--- src/rtl/pipeexe_stage.sv ---
// Execute stage of a five-stage MIPS-style pipeline: ID/EX register plus ALU,
// jal link-address and destination-register selection.
module pipeexe_stage (
    input  logic        clock,
    input  logic        resetn,
    input  logic [31:0] dpc4,
    input  logic [31:0] da,
    input  logic [31:0] db,
    input  logic [31:0] dimm,
    input  logic [4:0]  drn,
    input  logic [3:0]  daluc,
    input  logic        dwreg,
    input  logic        dm2reg,
    input  logic        dwmem,
    input  logic        daluimm,
    input  logic        dshift,
    input  logic        djal,
    input  logic        wpcir,
    output logic [31:0] ealu,
    output logic [31:0] eb,
    output logic [4:0]  ern,
    output logic        ewreg,
    output logic        em2reg,
    output logic        ewmem
);

    logic [31:0] epc4_q, ea_q, eb_q, eimm_q;
    logic [31:0] epc4_d, ea_d, eb_d, eimm_d;
    logic [4:0]  ern0_q, ern0_d;
    logic [3:0]  ealuc_q, ealuc_d;
    logic        ewreg_q, em2reg_q, ewmem_q, ealuimm_q, eshift_q, ejal_q;
    logic        ewreg_d, em2reg_d, ewmem_d, ealuimm_d, eshift_d, ejal_d;

    // A stalled decode stage (wpcir=0) turns the next execute slot into a bubble.
    always_comb begin
        epc4_d    = 32'd0;
        ea_d      = 32'd0;
        eb_d      = 32'd0;
        eimm_d    = 32'd0;
        ern0_d    = 5'd0;
        ealuc_d   = 4'd0;
        ewreg_d   = 1'b0;
        em2reg_d  = 1'b0;
        ewmem_d   = 1'b0;
        ealuimm_d = 1'b0;
        eshift_d  = 1'b0;
        ejal_d    = 1'b0;
        if (wpcir) begin
            epc4_d    = dpc4;
            ea_d      = da;
            eb_d      = db;
            eimm_d    = dimm;
            ern0_d    = drn;
            ealuc_d   = daluc;
            ewreg_d   = dwreg;
            em2reg_d  = dm2reg;
            ewmem_d   = dwmem;
            ealuimm_d = daluimm;
            eshift_d  = dshift;
            ejal_d    = djal;
        end
    end

    always_ff @(posedge clock) begin
        if (!resetn) begin
            epc4_q    <= 32'd0;
            ea_q      <= 32'd0;
            eb_q      <= 32'd0;
            eimm_q    <= 32'd0;
            ern0_q    <= 5'd0;
            ealuc_q   <= 4'd0;
            ewreg_q   <= 1'b0;
            em2reg_q  <= 1'b0;
            ewmem_q   <= 1'b0;
            ealuimm_q <= 1'b0;
            eshift_q  <= 1'b0;
            ejal_q    <= 1'b0;
        end else begin
            epc4_q    <= epc4_d;
            ea_q      <= ea_d;
            eb_q      <= eb_d;
            eimm_q    <= eimm_d;
            ern0_q    <= ern0_d;
            ealuc_q   <= ealuc_d;
            ewreg_q   <= ewreg_d;
            em2reg_q  <= em2reg_d;
            ewmem_q   <= ewmem_d;
            ealuimm_q <= ealuimm_d;
            eshift_q  <= eshift_d;
            ejal_q    <= ejal_d;
        end
    end

    logic [31:0] alu_a, alu_b, alu_r;

    // Shift amount comes from the shamt field, which sits in imm[10:6].
    assign alu_a = eshift_q  ? {27'd0, eimm_q[10:6]} : ea_q;
    assign alu_b = ealuimm_q ? eimm_q : eb_q;

    always_comb begin
        alu_r = 32'd0;
        casez (ealuc_q)
            4'b?000: alu_r = alu_a + alu_b;
            4'b?100: alu_r = alu_a - alu_b;
            4'b?001: alu_r = alu_a & alu_b;
            4'b?101: alu_r = alu_a | alu_b;
            4'b?010: alu_r = alu_a ^ alu_b;
            4'b?110: alu_r = {alu_b[15:0], 16'd0};
            4'b0011: alu_r = alu_b << alu_a[4:0];
            4'b0111: alu_r = alu_b >> alu_a[4:0];
            4'b1111: alu_r = $unsigned($signed(alu_b) >>> alu_a[4:0]);
            default: alu_r = 32'd0;
        endcase
    end

    assign ealu   = ejal_q ? (epc4_q + 32'd4) : alu_r;
    assign ern    = ejal_q ? 5'd31 : ern0_q;
    assign eb     = eb_q;
    assign ewreg  = ewreg_q;
    assign em2reg = em2reg_q;
    assign ewmem  = ewmem_q;

endmodule

--- config.mk ---
export PLATFORM = ihp-sg13g2
export DESIGN_NAME = pipeexe_stage
export DESIGN_NICKNAME = d
export VERILOG_FILES = /design/src/rtl/pipeexe_stage.sv
export SDC_FILE = /design/constraint.sdc
export NUM_CORES = 1
export LEC_CHECK = 0
export ABC_AREA = 1
export BUFFER_PORTS_ARGS = -buffer_cell sg13g2_buf_2
export CAP_MARGIN = 20
export CORE_MARGIN = 20
export CORE_UTILIZATION = 54
export CTS_CLUSTER_SIZE = 4
export DETAILED_ROUTE_END_ITERATION = 8
export GPL_TIMING_DRIVEN = 0
export PLACE_DENSITY = 0.77
export SKIP_CTS_REPAIR_TIMING = 1
export SLEW_MARGIN = 20
export SYNTH_ARGS = -nofsm -noshare
export SYNTH_HDL_FRONTEND = slang
export SYNTH_SLANG_ARGS = --single-unit
--- constraint.sdc ---
create_clock -name clock -period 3.5 [get_ports clock]
set_input_delay 0.175 -clock clock [delete_from_list [all_inputs] [get_ports clock]]
set_output_delay 0.175 -clock clock [all_outputs]
set_load 0.1 [all_outputs]
==> run metrics, run 1 <==
vias in the first global route 14429; share of layout cells above drive strength 1 0.185; Fin Setup TNS -16.42 ns; Slowest-stage cell, CP dfrbpq_2; Routed Antenna Nets 0; Least-Margin Pin Slew 0.528 ns; Avg Inst Size Synth 11.7 um2; CP Max Fanout 8; CP Launch Point ealuimm_q; Initial DRT Pass Iterations 5; Top delay family on crit path simple AND/OR/NAND/NOR gates; critical path class reg -> out; antenna cell count 0; crit-path most repeated cell nand3_1; synth warn 1; Initial Utilization 0.552; sequential share of the synthesized area 0.310; routed vias 17912; Clk pin slew, worst setup/hold paths 0.03 ns; multiplexer area fraction after synthesis 0.00723; dpl hpwl 60900 um; WP buf/inv 7; H-tree Lvls 5; Inst Count DP 2385; Cells after Synth 1929; # rows 53; core box area 40900 um2; routed len/inst 33.6 um; die area 59800 um2; area of the multi-input gates 13500 um2; die outline width 244 um; Final Hold Fails 0; Avg Vias per Cell 6.70; sequential cell area 7020 um2; LEAKAGE 854 nW; xor-xnor portion of the synthesized cell area 0.0405; simple-gate share of the synthesized area 0.347; worst min-delay path category in -> reg; Port Buffers 217; Post-Layout Cell Count 2675; most frequent cells in the layout 300 x nand2_1, 247 x buf_1, 217 x inv_1, 217 x buf_2, 200 x o21ai_1; final setup fails 17; GRT Resource Usage Total 0.159; nets 2808; Routed WL 90000 um; synthesized cell area 22600 um2; Worst setup EP type output pin; synth-to-layout area growth 40.9%; initial DRC count 2233; root buffer cell buf_8; first-pass GRT wire length 105000 um; GP Congestion 0.691; most common cell after layout, fill and taps aside nand2_1; final period utilization 1.46; initial antenna violation count 0; DP Worst Slack -0.997 ns; n_taps 0; Final WS setup -1.61 ns; status finished, violations left; Hold Startpoint db[25]; Worst setup SP type flip-flop; RSZ-0062 raised after global routing yes; fin. max-slew vios 0; Die Y 244 um; Yosys cell types 40; drt drc 0; CTS tree done; Finished Cell Area 31800 um2; failing checks fanout limit, setup timing; Compound-Gate Fraction of Synth Area 0.186; final core utilization 0.779; Critical Path RT 3.32 ns; peak supply drop 0.00497 V; clock sink total 143; relative max-transition margin 0.789; total CTS buffers 49; largest family of logic cells by synthesized area simple AND/OR/NAND/NOR gates; fillers 1669; Yosys reg bits 143; max-fanout violation count 1; pwr/cell area 190 nW/um2; FMAX 0.196 GHz; IO Pins 218; clk buf depth 3; Area after DPL 26300 um2; global route overflow 0; Primary FF master, synth dfrbpq_1; Largest stage delay, worst path 0.20 ns; max_cap viols 0; largest net degree at the start of global routing 17; Min Clock Period, post-route 5.11 ns; critical path arrival 4.94 ns
## flip-flops by register name, summed over array words and instances (netlist names)
register	flops
eimm_q	32
eb	32
ewmem	1
ejal_q	1
em2reg	1
ealuc_q	4
eshift_q	1
ewreg	1
ea_q	32
epc4_q	32
ealuimm_q	1
ern0_q	5
## layout make-up
cell class | instances | area share
Buffer | 118 | 0.0372
Clock buffer | 49 | 0.0473
Clock inverter | 15 | 0.00257
Inverter | 231 | 0.0429
Multi-Input combinational cell | 1434 | 0.424
Sequential cell | 143 | 0.220
Tie cell | 143 | 0.0326
Timing Repair Buffer | 542 | 0.193
## metrics by stage
stage / hold slack [ns] / total power [mW]
CTS: -0.0858 / 5.61
floorplan: 0.265 / 3.24
global placement: 0.328 / 3.57
global route: 0.282 / 6.17
finish: 0.323 / 6.03
detailed placement: 0.328 / 3.62
## cell usage after synthesis (all sizes together), types with 3 or more instances
library cell / number / area share
nand2: 345 / 0.11
buf: 120 / 0.050
a221oi: 17 / 0.011
nor2: 161 / 0.055
nand3: 84 / 0.034
or2: 4 / 0.0016
inv: 231 / 0.058
a21o: 12 / 0.0068
o21ai: 200 / 0.080
nand3b: 6 / 0.0034
nor4: 18 / 0.0087
dfrbpq: 143 / 0.31
and2: 26 / 0.010
nand2b: 72 / 0.031
and3: 3 / 0.0017
mux2: 9 / 0.0072
nor2b: 176 / 0.071
xnor2: 60 / 0.039
xor2: 3 / 0.0019
a22oi: 71 / 0.034
nor3: 28 / 0.012
nand4: 10 / 0.0048
a21oi: 127 / 0.054
## kinds of logic after synthesis
| family | Yosys count |
|---|---|
| simple gates | 935 |
| other cells | 1 |
| buf+inv | 351 |
| xor+xnor | 63 |
| mux | 9 |
| compound gates | 427 |
| flops | 143 |
## worst paths after layout
path / end / slack, ns / cells after the start
worst min-delay path: eb[25] / 0.32 / 3
worst max-delay path: ealu[31] / -1.61 / 38
## per-layer routing
| metal | vias up | wire [um] | global-route usage |
|---|---|---|---|
| Metal2 | 8136 | 37600 | 0.361 |
| Metal3 | 1876 | 35200 | 0.253 |
| Metal4 | 204 | 14900 | 0.0261 |
| Metal1 | 7696 | - | - |
| Metal5 | - | 2330 | 0.00723 |
## where the power goes
group | internal (mW) | switching, mW
combinational | 0.600 | 1.06
sequential | 2.28 | 0.0235
clock | 1.37 | 0.693
Power figures use the tool's default switching activity.
==> run 2, diff against run 1 <==
--- a/config.mk
+++ b/config.mk
@@ -6,14 +6,13 @@
 export NUM_CORES = 1
 export LEC_CHECK = 0
 export ABC_AREA = 1
-export BUFFER_PORTS_ARGS = -buffer_cell sg13g2_buf_2
 export CAP_MARGIN = 20
-export CORE_MARGIN = 20
-export CORE_UTILIZATION = 54
+export CORE_UTILIZATION = 59
 export CTS_CLUSTER_SIZE = 4
 export DETAILED_ROUTE_END_ITERATION = 8
+export DONT_BUFFER_PORTS = 1
 export GPL_TIMING_DRIVEN = 0
-export PLACE_DENSITY = 0.77
+export PLACE_DENSITY = 0.76
 export SKIP_CTS_REPAIR_TIMING = 1
 export SLEW_MARGIN = 20
 export SYNTH_ARGS = -nofsm -noshare
==> run 2 against run 1 <==
  * The run still ends with fanout limit, setup timing unresolved
  * First-iteration DRC count rose by 10%
  * Count of clock-buffer cells in the layout unchanged
  * Critical path depth fell by 1
  * Fmax decreased by 3.2%
  * Combinational power fell by 14%
  * Die area decreased by 11%
==> run metrics, run 2 (synthesis gave the netlist of run 1 again) <==
status finished, violations left; failing checks fanout limit, setup timing; Critical Path RT 3.32 ns (about the same); Clk pin slew, worst setup/hold paths 0.03 ns (about the same); Metal4 wire length 15500 um (+4.4%); Initial DRT Pass Iterations 5 (unchanged); Die Y 231 um (-5.7%); Final WS setup -1.78 ns (-0.168 ns); Top delay family on crit path simple AND/OR/NAND/NOR gates; initial DRC count 2466 (+10%); die area 53200 um2 (-11%); n_taps 0 (unchanged); uppermost layer routed Metal5; GP Congestion 0.687 (-0.55%); Least-Margin Pin Slew 0.937 ns (+0.410 ns); global route overflow 0 (unchanged); Metal2 WL 35200 um (-6.4%); drt drc 0 (unchanged); max_cap viols 0 (unchanged); clock sink total 143 (unchanged); Post-Layout Cell Count 2459 (-8.1%); root buffer cell buf_8; synth-to-layout area growth 33.4%; first-pass GRT wire length 102000 um (-3.1%); routed vias 17172 (-4.1%); LEAKAGE 755 nW (-12%); critical path arrival 5.11 ns (+0.17 ns); Fin Setup TNS -19.05 ns (-2.63 ns); # rows 51 (-3.8%); max-fanout violation count 1 (unchanged); Worst setup EP type output pin; total CTS buffers 49 (unchanged); initial antenna violation count 0 (unchanged); peak supply drop 0.00526 V (+5.8%); relative max-transition margin 0.626 (-0.163); worst hold stages 2 (-1); CP Max Fanout 7 (-1); share of layout cells above drive strength 1 0.133 (-0.0513); hold path endpoint eb[29]; vias in the first global route 13565 (-6.0%); die outline width 231 um (-5.7%); Avg Vias per Cell 6.98 (+4.3%); dpl hpwl 58700 um (-3.6%); critical path class reg -> out; antenna cell count 0 (unchanged); Min Clock Period, post-route 5.28 ns (+0.168 ns); IO Pins 218 (unchanged); most common cell after layout, fill and taps aside nand2_1; RSZ-0062 raised after global routing yes; core box area 37700 um2 (-7.8%); GRT Resource Usage Total 0.170 (+0.0113); Metal3 Wirelength 33900 um (-3.5%); nets 2592 (-7.7%); fin. max-slew vios 0 (unchanged); FMAX 0.189 GHz (-3.2%); CTS tree done; Port Buffers 0 (-100%); Inst Count DP 2165 (-9.2%); final setup fails 27 (+10); Hold Startpoint db[29]; WP buf/inv 7 (unchanged); Worst setup SP type flip-flop; clk buf depth 3 (unchanged); Final Hold Fails 0 (unchanged); H-tree Lvls 5 (unchanged); final period utilization 1.51 (+0.0481); Routed Antenna Nets 0 (unchanged); fillers 1409 (-16%); largest net degree at the start of global routing 17 (unchanged); Largest stage delay, worst path 0.68 ns (+0.48 ns); worst min-delay path category in -> reg; most frequent cells in the layout 290 x nand2_1, 228 x buf_1, 208 x inv_1; Routed WL 87000 um (-3.3%); Slowest-stage cell, CP a22oi_1; pwr/cell area 194 nW/um2 (+2.6%); Initial Utilization 0.600 (+0.0471); routed len/inst 35.4 um (+5.2%)
run 2: changes by cell type in the layout (fill, tap and decap cells not counted), sizes merged:
cell / change
buf: -216
run 2: per-stage QoR:
step / power (mW) / util / hold slack (ns) / setup WS (ns) / area, um2
3_3_place_gp: 3.47 / 0.628 / 0.266 / -0.930 / 23600
4_1_cts: 5.50 / 0.688 / -0.136 / -1.58 / 25900
5_1_grt: 5.97 / 0.800 / 0.232 / -1.99 / 30100
6_report: 5.86 / 0.800 / 0.262 / -1.78 / 30100
3_5_place_dp: 3.51 / 0.646 / 0.266 / -1.12 / 24300
2_1_floorplan: 3.24 / - / 0.265 / -0.328 / 23600
run 2: cell type report:
class | instances | area, um2 | area share
plain buffers | 118 | 1320 | 0.0438
tie cells | 143 | 1040 | 0.0344
clock buffers | 49 | 1500 | 0.0499
flip-flops and latches | 143 | 7020 | 0.233
repair buffers | 326 | 4200 | 0.139
multi-input cells | 1434 | 13600 | 0.451
clock inverters | 15 | 81.6 | 0.00271
inverters | 231 | 1390 | 0.0460
run 2: how the worst max path moves through the flow:
stage	start	endpoint	slack, ns	cells past startpoint
floorplan	ealuimm_q	ealu[30]	-0.33	35
global placement	ealuimm_q	ealu[30]	-0.93	35
detailed placement	ealuimm_q	ealu[30]	-1.12	36
CTS	ealuimm_q	ealu[30]	-1.58	36
global route	ealuimm_q	ealu[30]	-1.99	38
finish	ealuimm_q	ealu[30]	-1.78	37
run 2: layer usage:
metal | up-vias | global-route usage
Metal2 | 7760 | 0.394
Metal3 | 1917 | 0.262
Metal1 | 7245 | -
Metal4 | 250 | 0.0328
Metal5 | - | 0.00786
run 2: power breakdown:
| group | switching (mW) | total [mW] | internal (mW) |
|---|---|---|---|
| registers | 0.0776 | 2.36 | 2.28 |
| logic | 0.960 | 1.42 | 0.462 |
| clock network | 0.702 | 2.07 | 1.37 |
==> run 3, diff against run 2 <==
--- a/config.mk
+++ b/config.mk
@@ -7,6 +7,7 @@
 export LEC_CHECK = 0
 export ABC_AREA = 1
 export CAP_MARGIN = 20
+export CORE_MARGIN = 20
 export CORE_UTILIZATION = 59
 export CTS_CLUSTER_SIZE = 4
 export DETAILED_ROUTE_END_ITERATION = 8
==> run 3 against run 2 <==
  * Core utilization grew 1.2 points
  * Setup slack got worse by 0.068 ns
  * Die area up 4.4%
  * Non-clock buffer count rose by 29
  * Global-route usage fell by 0.40 points
  * Count of clock-buffer cells in the layout stayed put
  * Via count increased by 1.4%
  * First-iteration DRC count fell by 6.0%
  * The run still ends with fanout limit, setup timing unresolved
  * Wire length increased by 1.7%
  * Combinational power is 4% higher
  * Largest cell class unchanged
  * Final cell count grew 1.2%
==> run metrics, run 3 (synthesis gave the netlist of run 1 again) <==
max-fanout violation count 1 (unchanged); Worst setup EP type output pin; CP Max Fanout 5 (-2); vias in the first global route 13527 (-0.28%); CP Launch Point eb[4]; Least-Margin Pin Slew 0.982 ns (+0.0442 ns); area of the multi-input gates 13800 um2 (+1.6%); pwr/cell area 192 nW/um2 (-1.0%); global route overflow 0 (unchanged); Clk pin slew, worst setup/hold paths 0.03 ns (about the same); GRT Resource Usage Total 0.166 (-0.00400); relative max-transition margin 0.609 (-0.0176); initial DRC count 2319 (-6.0%); LEAKAGE 737 nW (-2.4%); total chip power 5.88 mW (+0.47%); Slowest-stage cell, CP a22oi_1; Min Clock Period, post-route 5.35 ns (+0.0679 ns); Initial DRT Pass Iterations 6 (+1); Routed Antenna Nets 0 (unchanged); root buffer cell buf_8; worst min-delay path category in -> reg; antenna cell count 0 (unchanged); first-pass GRT wire length 102000 um (-0.25%); sequential cell area 7020 um2 (unchanged); fin. max-slew vios 0 (unchanged); max_cap viols 0 (unchanged); Initial Utilization 0.600 (unchanged); Finished Cell Area 30600 um2 (+1.5%); total CTS buffers 49 (unchanged); Critical Path RT 3.32 ns (about the same); routed len/inst 35.6 um (+0.49%); failing checks fanout limit, setup timing; status finished, violations left; dpl hpwl 59200 um (+0.85%); final setup fails 28 (+3.7%); Port Buffers 0 (unchanged); share of layout cells above drive strength 1 0.160 (+0.0266); Hold Startpoint dimm[24]; peak supply drop 0.00692 V (+32%); critical path arrival 5.17 ns (+0.06 ns); critical path class reg -> out; synth-to-layout area growth 35.5%; final period utilization 1.53 (+0.0194); RSZ-0062 raised after global routing yes; nets 2621 (+1.1%); n_taps 0 (unchanged); FMAX 0.187 GHz (-1.3%); IO Pins 218 (unchanged); H-tree Lvls 5 (unchanged); worst hold stages 2 (unchanged); Area after DPL 24300 um2 (about the same); most common cell after layout, fill and taps aside nand2_1; initial antenna violation count 0 (unchanged); Die Y 236 um (+2.2%); Routed WL 88500 um (+1.7%); fillers 1382 (-1.9%); most frequent cells in the layout 271 x nand2_1, 247 x buf_1, 200 x o21ai_1; routed vias 17420 (+1.4%); drt drc 0 (unchanged); Worst setup SP type flip-flop; largest net degree at the start of global routing 17 (unchanged); Largest stage delay, worst path 0.70 ns (+0.02 ns); Final WS setup -1.85 ns (-0.0679 ns); crit-path most repeated cell nand3_1; die outline width 236 um (+2.2%); clock sink total 143 (unchanged); Avg Vias per Cell 7.00 (+0.26%); GP Congestion 0.693 (+0.89%); die area 55500 um2 (+4.4%); core box area 37700 um2 (unchanged); CTS tree done; clk buf depth 3 (unchanged); Final Hold Fails 0 (unchanged); # rows 51 (unchanged)
==> run 3: changes by cell type in the layout (fill, tap and decap cells not counted), sizes merged <==
cell	before	now
buf	350	379
==> run 3: layer usage <==
layer	GRT usage	wire, um	vias to the layer above
Metal4	0.0300	16500	244
Metal1	-	-	7317
Metal5	0.0101	1970	-
Metal3	0.258	34700	1985
Metal2	0.382	35300	7874
==> run 3: report_power, final <==
| group | internal [mW] | switching, mW |
|---|---|---|
| Combinational | 0.485 | 0.980 |
| Clock | 1.37 | 0.687 |
| Sequential | 2.28 | 0.0785 |
==> run 3: stage by stage <==
stage	std cells	setup WS, ns	utilization	TNS [ns]	hold WS, ns
floorplan	2071	-0.328	-	-0.788	0.265
global placement	2071	-0.933	0.628	-7.04	0.266
detailed placement	2166	-1.12	0.646	-17.07	0.266
CTS	2230	-1.56	0.688	-31.63	-0.141
global route	2488	-1.98	0.812	-24.27	0.233
finish	2488	-1.85	0.812	-20.19	0.265
==> run 3: final timing paths <==
check	endpoint	slack [ns]
worst max-delay path	ealu[30]	-1.85
worst min-delay path	eimm_q[24]	0.27
==> run 3: layout make-up <==
class,count,area share
inverter,231,0.0461
multi-input combinational,1434,0.451
sequential,143,0.229
tie,143,0.0339
clock inverter,15,0.00267
buffer,117,0.0437
timing repair buffer,356,0.144
clock buffer,49,0.0492
==> run 3: worst max-delay path, delay by kind of cell, from the launching register on <==
kind / cells / cell delay [ns]
flops: 1 / 0.31
compound gates: 1 / 0.70
simple gates: 28 / 3.27
buf+inv: 4 / 0.37
xor+xnor: 1 / 0.16
